$ cat src/rtl/ad9361_pkg.sv
// Shared types, defaults and the width helper for the AD9361 receive burst controller.
package ad9361_pkg;

    localparam int LEN_WIDTH_DEF = 16;

    typedef enum logic [2:0] {
        ST_IDLE,
        ST_ENA_ON,
        ST_SETTLE,
        ST_CAPTURE,
        ST_ENA_OFF,
        ST_GUARD
    } state_e;

    // Bits needed to hold values 0..value-1.
    function automatic int clog2(input int value);
        int r;
        int v;
        r = 0;
        v = value - 1;
        while (v > 0) begin
            r++;
            v = v >> 1;
        end
        return r;
    endfunction

endpackage

$ cat src/rtl/ad9361_rx_burst_ctrl_if.sv
// Request handshake and sample stream between the burst controller and its neighbours.
interface ad9361_rx_burst_ctrl_if #(
    parameter int LEN_WIDTH = 16
);
    logic                 req_valid;
    logic                 req_ready;
    logic [LEN_WIDTH-1:0] req_len;
    logic                 in_valid;
    logic                 out_valid;
    logic                 out_last;

    modport master (
        output req_valid, req_len, in_valid,
        input  req_ready, out_valid, out_last
    );

    modport slave (
        input  req_valid, req_len, in_valid,
        output req_ready, out_valid, out_last
    );
endinterface

$ cat src/rtl/ad9361_cycle_timer.sv
// Loadable down-counter; expire pulses on the last cycle of a loaded interval.
module ad9361_cycle_timer #(
    parameter int WIDTH = 8
) (
    input  logic             clk,
    input  logic             rst,
    input  logic             start,
    input  logic [WIDTH-1:0] load,
    output logic             expire
);
    logic [WIDTH-1:0] cnt_q;
    logic [WIDTH-1:0] cnt_d;

    always_comb begin
        cnt_d = cnt_q;
        if (start) begin
            cnt_d = load;
        end else if (cnt_q != '0) begin
            cnt_d = cnt_q - WIDTH'(1);
        end
    end

    always_ff @(posedge clk) begin
        if (rst) begin
            cnt_q <= '0;
        end else begin
            cnt_q <= cnt_d;
        end
    end

    // A load of N yields N cycles with the count at N..1; expire marks the last.
    assign expire = (cnt_q == WIDTH'(1));
endmodule

$ cat src/rtl/ad9361_rx_burst_ctrl.sv
// AD9361 pulse-mode ENSM receive burst sequencer with gated sample strobe.
// Build option: define AD9361_RX_ABORT_EN to make the abort input effective.
//   state      | meaning
//   ST_IDLE    | ready for a request
//   ST_ENA_ON  | entry ENABLE pulse
//   ST_SETTLE  | wait for the receive path to settle, samples ignored
//   ST_CAPTURE | pass samples until the counter runs out
//   ST_ENA_OFF | exit ENABLE pulse
//   ST_GUARD   | hold-off before the next request, done on the last cycle
module ad9361_rx_burst_ctrl
    import ad9361_pkg::*;
#(
    parameter int ENABLE_CYCLES = 4,
    parameter int SETTLE_CYCLES = 16,
    parameter int GUARD_CYCLES  = 8,
    parameter int LEN_WIDTH     = LEN_WIDTH_DEF
) (
    input  logic                   clk,
    input  logic                   rst,
    input  logic                   abort,
    output logic                   enable,
    output logic                   txnrx,
    output logic                   busy,
    output logic                   done,
    output logic                   aborted,
    ad9361_rx_burst_ctrl_if.slave  bus
);
    localparam int MAX_AB  = (ENABLE_CYCLES > SETTLE_CYCLES) ? ENABLE_CYCLES : SETTLE_CYCLES;
    localparam int TMR_MAX = (MAX_AB > GUARD_CYCLES) ? MAX_AB : GUARD_CYCLES;
    localparam int TMR_W   = clog2(TMR_MAX + 1);

`ifdef AD9361_RX_ABORT_EN
    localparam bit ABORT_ON = 1'b1;
`else
    localparam bit ABORT_ON = 1'b0;
`endif

    state_e               state_q, state_d;
    logic [LEN_WIDTH-1:0] rem_q, rem_d;
    logic                 aborted_q, aborted_d;
    logic                 zdone_q, zdone_d;
    logic                 tmr_start;
    logic [TMR_W-1:0]     tmr_load;
    logic                 tmr_expire;
    logic                 abort_eff;
    logic                 last_smp;

    assign abort_eff = abort & ABORT_ON;
    assign last_smp  = bus.in_valid && (rem_q == LEN_WIDTH'(1));
    assign txnrx     = 1'b0;

    ad9361_cycle_timer #(.WIDTH(TMR_W)) u_timer (
        .clk    (clk),
        .rst    (rst),
        .start  (tmr_start),
        .load   (tmr_load),
        .expire (tmr_expire)
    );

    always_ff @(posedge clk) begin
        if (rst) begin
            state_q   <= ST_IDLE;
            rem_q     <= '0;
            aborted_q <= 1'b0;
            zdone_q   <= 1'b0;
        end else begin
            state_q   <= state_d;
            rem_q     <= rem_d;
            aborted_q <= aborted_d;
            zdone_q   <= zdone_d;
        end
    end

    always_comb begin
        state_d   = state_q;
        rem_d     = rem_q;
        aborted_d = aborted_q;
        zdone_d   = 1'b0;
        tmr_start = 1'b0;
        tmr_load  = TMR_W'(ENABLE_CYCLES);
        unique case (state_q)
            ST_IDLE: begin
                aborted_d = 1'b0;
                if (bus.req_valid) begin
                    if (bus.req_len == '0) begin
                        zdone_d = 1'b1;
                    end else begin
                        rem_d     = bus.req_len;
                        state_d   = ST_ENA_ON;
                        tmr_start = 1'b1;
                    end
                end
            end
            ST_ENA_ON: begin
                // An abort here is remembered so the entry pulse still completes.
                if (abort_eff) aborted_d = 1'b1;
                if (tmr_expire) begin
                    tmr_start = 1'b1;
                    if (aborted_q || abort_eff) begin
                        state_d = ST_ENA_OFF;
                    end else begin
                        state_d  = ST_SETTLE;
                        tmr_load = TMR_W'(SETTLE_CYCLES);
                    end
                end
            end
            ST_SETTLE: begin
                if (abort_eff) begin
                    aborted_d = 1'b1;
                    state_d   = ST_ENA_OFF;
                    tmr_start = 1'b1;
                end else if (tmr_expire) begin
                    state_d = ST_CAPTURE;
                end
            end
            ST_CAPTURE: begin
                if (bus.in_valid) rem_d = rem_q - LEN_WIDTH'(1);
                // The final sample wins over a coincident abort.
                if (last_smp) begin
                    state_d   = ST_ENA_OFF;
                    tmr_start = 1'b1;
                end else if (abort_eff) begin
                    aborted_d = 1'b1;
                    state_d   = ST_ENA_OFF;
                    tmr_start = 1'b1;
                end
            end
            ST_ENA_OFF: begin
                if (tmr_expire) begin
                    state_d   = ST_GUARD;
                    tmr_start = 1'b1;
                    tmr_load  = TMR_W'(GUARD_CYCLES);
                end
            end
            ST_GUARD: begin
                if (tmr_expire) state_d = ST_IDLE;
            end
            default: state_d = ST_IDLE;
        endcase
    end

    always_comb begin
        enable        = 1'b0;
        busy          = 1'b1;
        bus.req_ready = 1'b0;
        bus.out_valid = 1'b0;
        bus.out_last  = 1'b0;
        done          = zdone_q;
        aborted       = 1'b0;
        unique case (state_q)
            ST_IDLE: begin
                busy          = 1'b0;
                bus.req_ready = 1'b1;
            end
            ST_ENA_ON, ST_ENA_OFF: enable = 1'b1;
            ST_CAPTURE: begin
                bus.out_valid = bus.in_valid;
                bus.out_last  = last_smp;
            end
            ST_GUARD: begin
                done    = tmr_expire;
                aborted = tmr_expire & aborted_q;
            end
            default: ;
        endcase
    end
endmodule

$ cat src/flat_wrapper.sv
// flat-port wrapper written by rule: the top's interface ports become plain ports
module ad9361_rx_burst_ctrl_flat import ad9361_pkg::*;
#(
    parameter int ENABLE_CYCLES = 4,
    parameter int SETTLE_CYCLES = 16,
    parameter int GUARD_CYCLES  = 8,
    parameter int LEN_WIDTH     = LEN_WIDTH_DEF
)
  (clk, rst, abort, enable, txnrx, busy, done, aborted, bus_req_valid, bus_req_len, bus_in_valid, bus_req_ready, bus_out_valid, bus_out_last);
  ad9361_rx_burst_ctrl_if #(.LEN_WIDTH(LEN_WIDTH)) bus_i ();
  input  logic clk;
  input  logic rst;
  input  logic abort;
  output logic enable;
  output logic txnrx;
  output logic busy;
  output logic done;
  output logic aborted;
  input wire logic [$bits(bus_i.req_valid)-1:0] bus_req_valid;
  input wire logic [$bits(bus_i.req_len)-1:0] bus_req_len;
  input wire logic [$bits(bus_i.in_valid)-1:0] bus_in_valid;
  output wire logic [$bits(bus_i.req_ready)-1:0] bus_req_ready;
  output wire logic [$bits(bus_i.out_valid)-1:0] bus_out_valid;
  output wire logic [$bits(bus_i.out_last)-1:0] bus_out_last;
  assign bus_i.req_valid = bus_req_valid;
  assign bus_i.req_len = bus_req_len;
  assign bus_i.in_valid = bus_in_valid;
  assign bus_req_ready = bus_i.req_ready;
  assign bus_out_valid = bus_i.out_valid;
  assign bus_out_last = bus_i.out_last;
  ad9361_rx_burst_ctrl #(.ENABLE_CYCLES(ENABLE_CYCLES), .SETTLE_CYCLES(SETTLE_CYCLES), .GUARD_CYCLES(GUARD_CYCLES), .LEN_WIDTH(LEN_WIDTH)) u_core (.clk(clk), .rst(rst), .abort(abort), .enable(enable), .txnrx(txnrx), .busy(busy), .done(done), .aborted(aborted), .bus(bus_i));
endmodule
$ cat config.mk
export PLATFORM = asap7
export DESIGN_NAME = ad9361_rx_burst_ctrl_flat
export DESIGN_NICKNAME = d
export VERILOG_FILES = /design/src/rtl/ad9361_pkg.sv /design/src/rtl/ad9361_rx_burst_ctrl_if.sv /design/src/rtl/ad9361_cycle_timer.sv /design/src/rtl/ad9361_rx_burst_ctrl.sv /design/src/flat_wrapper.sv
export SDC_FILE = /design/constraint.sdc
export NUM_CORES = 1
export LEC_CHECK = 0
export BUFFER_PORTS_ARGS = -buffer_cell BUFx4_ASAP7_75t_R
export CAP_MARGIN = 20
export CORE_UTILIZATION = 25
export CORNER = TC
export CTS_CLUSTER_DIAMETER = 25
export DETAILED_ROUTE_END_ITERATION = 16
export PLACE_DENSITY = 0.41
export RECOVER_POWER = 25
export SYNTH_ARGS = -nofsm -noshare
export SYNTH_HDL_FRONTEND = slang
export SYNTH_HIERARCHICAL = 1
export SYNTH_MINIMUM_KEEP_SIZE = 0
export SYNTH_SLANG_ARGS = --single-unit
$ cat constraint.sdc
# times in ps, capacitances in fF
create_clock -name clk -period 450 [get_ports clk]
set_input_delay 135 -clock clk [delete_from_list [all_inputs] [get_ports clk]]
set_output_delay 135 -clock clk [all_outputs]
set_load 1 [all_outputs]
==> results by group, run 1 <==
Drt
  • WL/cell: around 1.9 um
  • Mean number of vias per cell: ~6.4
  • Antenna-violating nets left: 0
  • Iter 0 DRT Violations: 80
  • Vias post-DR: between 1,500 and 2,000
  • Routed wire length: around 580 um
  • Residual DRC: 0
  • Drt pass-1 iters: 4

Clocking
  • Clock Sink Count: 25
  • Insertion delay to the later sink of the worst-skew pair: 53 ps
  • Clk slew on worst S/H paths: around 46 ps
  • Worst-case clock buffer depth: 2
  • Total CTS buffers: 3
  • CTS Root Cell: BUFx2
  • H-Tree Depth: 1
  • CTS tree: done

Final layout
  • Nets: roughly 260
  • Non-Filler Instances: a little over 300
  • Most frequent cells in the layout: DFFHQNx1 (25), BUFx4 (24), INVx1 (18)
  • Share of layout cells above drive strength 1: about a third
  • Most common cell after layout, fill and taps aside: DFFHQNx1
  • ANT cells: 0
  • Area Overhead vs Synth: 16.1%

Power and ir drop
  • Sequential power share: between 30% and 40%
  • NetSw: between 150 and 200 uW
  • Sw Ratio: between 40 and 50%
  • Combinational power share: between 50% and 60%
  • Pwr Density: ~13,000 nW/um^2
  • Clock share of power: between 10% and 20%
  • Internal power: approximately 230 uW
  • Max VDD drop: approximately 3 mV
  • Lkg Pwr: ~25 nW

Yosys
  • Dominant combinational cell family by area after synthesis: compound AO/OA/AOI/OAI gates
  • Syn_area_per_cell: 0.122 sq um
  • Yosys warns: 34
  • XOR/XNOR share of the synthesized area: roughly 2.5%
  • Distinct cells, synth: 31
  • Compound-gate portion of the synthesized area: between 30% and 40%
  • Post-Synthesis Cell Area: between 20 and 30 sq um
  • Flip-flop and latch count after synthesis: 25
  • Mapped Cells: 212
  • Simple-Gate Fraction of Synth Area: between 20% and 30%
  • Adder-cell share of the synthesized area: 0%
  • Sequential fraction of the synthesis area: about 28%

Floorplan
  • Cell Rows: 37
  • Die Ht: approximately 12 um
  • Io pins: 29
  • DIE WIDTH: ~12 um
  • Core Box Area: between 100 and 150 sq um
  • Die area: around 150 sq um
  • Initial Utilization: around a quarter

STA
  • Slew HR: between 50 and 60%
  • Final slew viol count: 0
  • Setup TNS: 0 ps
  • Final min period: between 400 and 500 ps
  • Highest clock rate: around 2300 MHz
  • # setup viols final: 0
  • RSZ-0062 raised after global routing: false
  • Final hold viol count: 0
  • Actual slew at the worst max-slew pin: approximately 160 ps
  • Worst Skew: between 6 and 7 ps
  • Fin crit share: between 90% and 100%

Critical path
  • Crit path max-delay family: simple AND/OR/NAND/NOR gates
  • CP Launch Type: flop
  • Max stage delay on crit path: roughly 74 ps
  • Setup slack, reg-to-reg: about 110 ps
  • Worst path slowest cell: DFFHQNx1
  • Most used cell, CP: AND5x1
  • Kind of end point of the critical path: output pin
  • Worst-path cell chain: AND3x2, AND5x1, AND5x1, BUFx4
  • CP Class: flop to output pin
  • Arrival time at the worst endpoint: roughly 300 ps
  • Critical path buffer and inverter count: 1
  • Crit path max fanout: 5
  • Worst Path Required: roughly 320 ps

GRT
  • Grt ovf: 0
  • Global-route wire length before repair: 935 um
  • Largest net degree at the start of global routing: 29
  • Global Route Usage Sum: 4.84%
  • Vias in the first global route: roughly 1,900

Run status
  • Status: finished, final reports clean

Worst hold path
  • Hold crit path type: flop to flop

Placed design
  • RD Place Congestion: between 0.4 and 0.5
  • IO Port Bufs: 25
  • Dpl cells: just over 300
  • DPL Wire Length: around 420 um

Run
  • Max_cap viols: 0
## cells by family (layout without fill, tap and decap cells)
logic type      after synthesis  count (layout)
compound gates               68              68
xor+xnor                      4               4
other cells                   1               4
buf+inv                      36              55
simple gates                 78              78
flops                        25              25
## power by group through the flow
| stage | logic [mW] | clock network [mW] | registers (mW) |
|---|---|---|---|
| 2_1_floorplan | 0.202 | 0 | 0.125 |
| 3_3_place_gp | 0.225 | 0 | 0.128 |
| 3_5_place_dp | 0.225 | 0 | 0.128 |
| 4_1_cts | 0.225 | 0.0394 | 0.125 |
| 5_1_grt | 0.237 | 0.0412 | 0.126 |
| 6_report | 0.225 | 0.0387 | 0.124 |
## per-stage QoR
step	worst slack [ps]	utilization (%)	hold slack, ps	cell area (sq um)	power [mW]
2_1_floorplan	65.7	-	63.8	26.0	0.327
5_1_grt	2.00	29.7	70.8	30.0	0.404
6_report	12.2	29.7	67.1	30.0	0.388
4_1_cts	6.65	29.8	67.3	30.0	0.389
3_5_place_dp	32.3	29.3	66.8	29.6	0.353
3_3_place_gp	31.2	29.3	68.1	29.6	0.354
## cell usage after synthesis
master / number / area (sq um)
DFFHQNx1: 25 / 7.29
INVx1: 18 / 0.787
AND2x2: 13 / 1.14
AND3x1: 13 / 1.14
AO21x1: 13 / 1.14
OA21x2: 13 / 1.33
AOI21x1: 11 / 1.28
BUFx2: 10 / 0.729
AND4x1: 9 / 0.919
NOR2x1: 9 / 0.787
OAI21x1: 9 / 1.05
NAND2x1: 8 / 0.700
AND5x1: 7 / 0.816
OR4x1: 7 / 0.714
AO32x1: 6 / 0.700
OR3x1: 6 / 0.525
AO32x2: 4 / 0.525
BUFx3: 4 / 0.350
XOR2x2: 4 / 0.642
AO22x1: 3 / 0.394
AOI221x1: 3 / 0.612
OA211x2: 3 / 0.350
OAI22x1: 3 / 0.437
OR2x2: 3 / 0.262
BUFx6f: 2 / 0.292
AND2x4: 1 / 0.146
AND3x4: 1 / 0.204
BUFx12f: 1 / 0.262
BUFx4f: 1 / 0.117
NAND3x1: 1 / 0.160
TIELOx1: 1 / 0.0437
## final cells by class
cell class / instances / area (sq um)
clock buffer: 4 / 0.423
fill: 500 / 70.9
tap: 74 / 2.16
timing repair buffer: 33 / 3.19
inverter: 18 / 0.787
tie: 4 / 0.175
multi-input combinational: 150 / 16.0
sequential: 25 / 7.29
## state kept, by name, summed over array words and instances, names as in the netlist
register	flops
u_core/rem_q	16
u_core/state_q	3
u_core/u_timer/cnt_q	5
u_core/zdone_q	1
## worst reg2reg max path: stages, from the launching register on
cell and delay (ps):
DFFHQNx1 100, AND3x1 49, AO32x1 31, BUFx2 71, OA21x2 49, AO32x1 25
## what timing repair did
action | in CTS | in global routing
hold buffers | 0 | 0
setup endpoints to repair | 0 | 1
setup buffers | 0 | 1
gates resized for setup | 0 | 1
## per-layer routing
metal	vias up	GRT usage, %	share of wire (%)	routed length (um)
M1	815	-	-	-
M2	1084	12.3	47	271
M3	58	8.93	46	262
M4	12	1.26	4.7	27
M5	0	1.20	2.3	13
M6	0	0	0	0
M7	-	0	0	0
## worst paths after layout
path | startpoint | to | cells after the start
setup / recovery | u_core/rem_q[7] | bus_out_last | 4
hold / removal | u_core/rem_q[6] | u_core/rem_q[6] | 1
setup reg to reg | u_core/state_q[2] | u_core/rem_q[4] | 5
hold reg to reg | u_core/rem_q[6] | u_core/rem_q[6] | 1
Note: power is estimated with default switching activity, not from simulation.
==> run 2: changes to the inputs <==
Settings changed: MAX_ROUTING_LAYER set to M5.
==> results by group, run 2 (synthesized netlist as in run 1, its figures left out) <==
Run status
  • Status: finished, final reports clean

STA
  • Fin crit share: ~100%
  • Worst setup margin: roughly 12 ps
  • Setup TNS: 0 ps
  • Highest clock rate: between 2000 and 2500 MHz
  • Final min period: between 400 and 500 ps
  • Hold_ws: 66.9 ps
  • # setup viols final: 0
  • RSZ-0062 raised after global routing: false
  • Final slew viol count: 0
  • Actual slew at the worst max-slew pin: 155 ps
  • Slew HR: about half
  • Final hold viol count: 0
  • Worst Skew: ~6.3 ps

Drt
  • WL M4: 27 um
  • DR WL M3: 274 um
  • Iter 0 DRT Violations: 36
  • WL M2: roughly 260 um
  • Routed wire length: ~580 um
  • Residual DRC: 0
  • Drt pass-1 iters: 2
  • WL/cell: 1.87 um
  • Vias post-DR: around 2,000
  • Mean number of vias per cell: roughly 6.6
  • Antenna-violating nets left: 0

Final layout
  • Max FFs per register: 16
  • Biggest regs: u_core/rem_q (16), u_core/u_timer/cnt_q (5), u_core/state_q (3)
  • ANT cells: 0
  • Share of layout cells above drive strength 1: 34.2%
  • Sequential cell area: 7.29 sq um
  • Biggest register: u_core/rem_q
  • Most frequent cells in the layout: DFFHQNx1 (25), BUFx4 (24), INVx1 (18)
  • Final core occ: ~30%
  • Area Overhead vs Synth: 17.0%
  • Non-Filler Instances: around 300
  • Multi-input logic area: about 16 sq um
  • Final instance area: roughly 30 sq um
  • Nets: about 260
  • Filler cell count: between 400 and 500
  • Most common cell after layout, fill and taps aside: DFFHQNx1

Clocking
  • Clk slew on worst S/H paths: a little over 50 ps
  • Insertion delay to the later sink of the worst-skew pair: approximately 54 ps
  • H-Tree Depth: 1
  • CTS Root Cell: BUFx2
  • Total CTS buffers: 3
  • Clock Sink Count: 25
  • Worst-case clock buffer depth: 2
  • CTS tree: done

Critical path
  • Crit path max fanout: 5
  • Worst Path Required: approximately 320 ps
  • Kind of end point of the critical path: output pin
  • CP Class: flop to output pin
  • Arrival time at the worst endpoint: between 300 and 400 ps
  • CP Launch Type: flop

Floorplan
  • Die area: 148 sq um
  • Die Ht: 12.2 um
  • Initial Utilization: approximately a quarter
  • DIE WIDTH: 12.2 um
  • Cell Rows: 37
  • Core Box Area: slightly above 100 sq um
  • Io pins: 29

GRT
  • Global-route wire length before repair: 925 um
  • Largest net degree at the start of global routing: 29
  • Global Route Usage Sum: under 10%
  • Grt ovf: 0
  • Vias in the first global route: between 1,500 and 2,000

Power and ir drop
  • Max VDD drop: ~3.5 mV
  • Lkg Pwr: approximately 25 nW
  • Pwr Density: 13,300 nW/um^2
  • Total power: about 400 uW

Placed design
  • IO Port Bufs: 25
  • Dpl cells: 303
  • RD Place Congestion: 0.509
  • Post-DP Area: roughly 30 sq um
  • DPL Wire Length: between 400 and 500 um
  • Place WS: 33.3 ps

Worst hold path
  • Hold crit path type: flop to flop

Run
  • Max_cap viols: 0
-- run 2: cell count changes in the layout (fill, tap and decap cells not counted) --
cell    before  now
BUFx10       1    0
BUFx24       0    1
-- run 2: area by class of cell --
| class | count | share of cell area [%] |
|---|---|---|
| Clock buffer | 4 | 2.17 |
| Inverter | 18 | 2.60 |
| Multi-Input combinational cell | 150 | 52.8 |
| Sequential cell | 25 | 24.1 |
| Tap cell | 74 | 7.14 |
| Tie cell | 4 | 0.579 |
| Timing Repair Buffer | 33 | 10.6 |
-- run 2: worst paths after layout --
kind | start | end | slack [ps] | cells past startpoint
max | u_core/rem_q[7] | bus_out_last | 12 | 4
min | u_core/rem_q[6] | u_core/rem_q[6] | 67 | 1
min reg2reg | u_core/rem_q[6] | u_core/rem_q[6] | 67 | 1
max reg2reg | u_core/state_q[2] | u_core/rem_q[11] | 109 | 5
-- run 2: where the power goes --
group | total [mW] | switching (mW) | internal [mW]
registers | 0.124 | 0.0234 | 0.101
logic | 0.225 | 0.110 | 0.114
clock network | 0.0523 | 0.0234 | 0.0289
-- run 2: worst max-delay path, cell delays in order (launching register included) --
cell and delay (ps):
DFFHQNx1 74, AND3x2 41, AND5x1 53, AND5x1 52
BUFx4 30
-- run 2: metal layers --
layer / global-route usage [%] / share of wire (%)
M2: 11.8 / 45
M3: 9.39 / 48
M4: 1.16 / 4.7
M5: 1.03 / 2.3
M6: - / 0
M7: - / 0
-- run 2: timing repair --
| item | in CTS | in global routing |
|---|---|---|
| hold buffers | 0 | 0 |
| endpoints found under the setup margin | 0 | 1 |
| gates resized for setup | 0 | 1 |
| setup buffers | 0 | 1 |
==> run 3: changes to the inputs <==
Settings changed: CORE_MARGIN set to 1.2, MAX_ROUTING_LAYER M5 to unset.
==> results by group, run 3 (synthesized netlist as in run 1, its figures left out) <==
Drt
  • DR WL M3: about 270 um
  • WL/cell: ~1.9 um
  • WL M2: 261 um
  • Routed wire length: 582 um
  • WL M4: 33 um
  • Antenna-violating nets left: 0
  • Iter 0 DRT Violations: 37
  • Mean number of vias per cell: between 6 and 7
  • Residual DRC: 0
  • Drt pass-1 iters: 3
  • Vias post-DR: roughly 2,000

Floorplan
  • Die Ht: 12.6 um
  • Core Box Area: ~100 sq um
  • DIE WIDTH: ~13 um
  • Initial Utilization: between 20% and 30%
  • Cell Rows: 37
  • Die area: between 150 and 200 sq um
  • Io pins: 29

Critical path
  • Worst-path cell chain: AND3x2, AND5x1, AND5x1, BUFx4
  • FF-to-FF End: u_core/rem_q[0]
  • Critical path buffer and inverter count: 1
  • CP Class: flop to output pin
  • Cell depth of the worst flop-to-flop path: 6
  • Setup slack, reg-to-reg: between 100 and 150 ps
  • Worst path slowest cell: DFFHQNx1
  • CP startpoint: u_core/rem_q[7]
  • Crit path max fanout: 5
  • CP Launch Type: flop
  • Worst Path Required: between 300 and 400 ps
  • Crit path max-delay family: simple AND/OR/NAND/NOR gates
  • Kind of end point of the critical path: output pin
  • Most used cell, CP: AND5x1
  • Max stage delay on crit path: between 70 and 80 ps
  • Worst reg2reg path startpoint: u_core/state_q[2]
  • Arrival time at the worst endpoint: 302 ps

GRT
  • Largest net degree at the start of global routing: 29
  • Vias in the first global route: between 1,500 and 2,000
  • Global Route Usage Sum: ~4.4%
  • Grt ovf: 0
  • Global-route wire length before repair: about 920 um

Final layout
  • Area Overhead vs Synth: 15.3%
  • ANT cells: 0
  • Most common cell after layout, fill and taps aside: DFFHQNx1
  • Share of layout cells above drive strength 1: about a third
  • Biggest register: u_core/rem_q
  • Filler cell count: ~500
  • Nets: about 260
  • Non-Filler Instances: roughly 300
  • Biggest regs: u_core/rem_q (16), u_core/u_timer/cnt_q (5), u_core/state_q (3)
  • Max FFs per register: 16
  • Most frequent cells in the layout: DFFHQNx1 (25), BUFx4 (24), INVx1 (18)

Clocking
  • H-Tree Depth: 1
  • CTS Root Cell: BUFx2
  • Hold buffer count at CTS: 0
  • Total CTS buffers: 3
  • Clock Sink Count: 25
  • CTS tree: done
  • Worst-case clock buffer depth: 2
  • Insertion delay to the later sink of the worst-skew pair: slightly above 50 ps
  • Clk slew on worst S/H paths: about 44 ps

STA
  • RSZ-0062 raised after global routing: false
  • Highest clock rate: 2290 MHz
  • Final slew viol count: 0
  • Worst Skew: approximately 4.5 ps
  • Final hold viol count: 0
  • Fin crit share: 97.1%
  • # setup viols final: 0
  • Slew HR: 45.4%
  • Actual slew at the worst max-slew pin: ~170 ps
  • Final min period: ~440 ps
  • Setup TNS: 0 ps

Power and ir drop
  • Sw Ratio: between 40 and 50%
  • Max VDD drop: around 2.8 mV
  • NetSw: around 150 uW
  • Pwr Density: approximately 13,000 nW/um^2
  • Internal power: 224 uW
  • Sequential power share: approximately 33%
  • Clock share of power: 7.9%
  • Lkg Pwr: ~24 nW
  • Combinational power share: about three fifths

Run status
  • Status: finished, final reports clean

Worst hold path
  • End of the worst hold path: u_core/rem_q[6]
  • Hold Path Origin: u_core/rem_q[6]
  • Hold crit path type: flop to flop
  • Hold depth: 1

Run
  • Max_cap viols: 0

Placed design
  • IO Port Bufs: 25
  • DPL Wire Length: around 420 um
  • RD Place Congestion: about 0.5
  • Dpl cells: 302
run 3: changes by cell type in the layout (fill, tap and decap cells not counted):
| cell | before | now |
|---|---|---|
| BUFx24 | 1 | 0 |
run 3: power groups by stage:
stage / registers (mW) / logic, mW / clock network (mW)
finish: 0.124 / 0.225 / 0.0301
global route: 0.126 / 0.236 / 0.0333
CTS: 0.124 / 0.225 / 0.0315
detailed placement: 0.128 / 0.225 / 0
global placement: 0.128 / 0.225 / 0
floorplan: 0.125 / 0.202 / 0
run 3: per-stage QoR:
step	hold slack, ps	setup WS (ps)	power (mW)	utilization (%)	instance area, sq um
2_1_floorplan	63.8	65.7	0.327	-	26.0
3_3_place_gp	67.4	21.1	0.353	29.3	29.5
3_5_place_dp	66.8	23.2	0.353	29.3	29.5
4_1_cts	66.3	7.16	0.381	29.5	29.8
5_1_grt	67.9	1.26	0.396	29.5	29.8
6_report	66.3	13.1	0.379	29.5	29.8
run 3: what timing repair did:
item,4_1_cts,5_1_grt
hold endpoints to repair,0,0
resized for setup,0,1
setup endpoints to repair,0,1
setup buffers,0,1
run 3: how the worst max path moves through the flow:
stage / endpoint / slack (ps) / depth (start not counted)
after global placement: u_core/u_timer/cnt_q[4] / 21 / 8
after CTS: bus_out_last / 7 / 4
after global routing: bus_out_last / 1 / 4
after floorplan: u_core/u_timer/cnt_q[4] / 66 / 8
final: bus_out_last / 13 / 4
after detailed placement: u_core/u_timer/cnt_q[4] / 23 / 8
run 3: routing by layer:
layer / vias to the layer above / share of wire (%) / GRT usage [%]
M1: 813 / - / -
M5: 0 / 2.7 / 1.34
M3: 75 / 46 / 8.08
M7: - / 0 / 0
M4: 13 / 5.7 / 1.20
M6: 0 / 0 / 0
M2: 1102 / 45 / 10.8
run 3: cell type report:
cell class | instances | area (sq um) | share of cell area (%)
Clock buffer | 4 | 0.292 | 0.978
Inverter | 18 | 0.787 | 2.64
Multi-Input combinational cell | 150 | 16.0 | 53.6
Sequential cell | 25 | 7.29 | 24.5
Tap cell | 74 | 2.16 | 7.24
Tie cell | 4 | 0.175 | 0.587
Timing Repair Buffer | 32 | 3.12 | 10.5
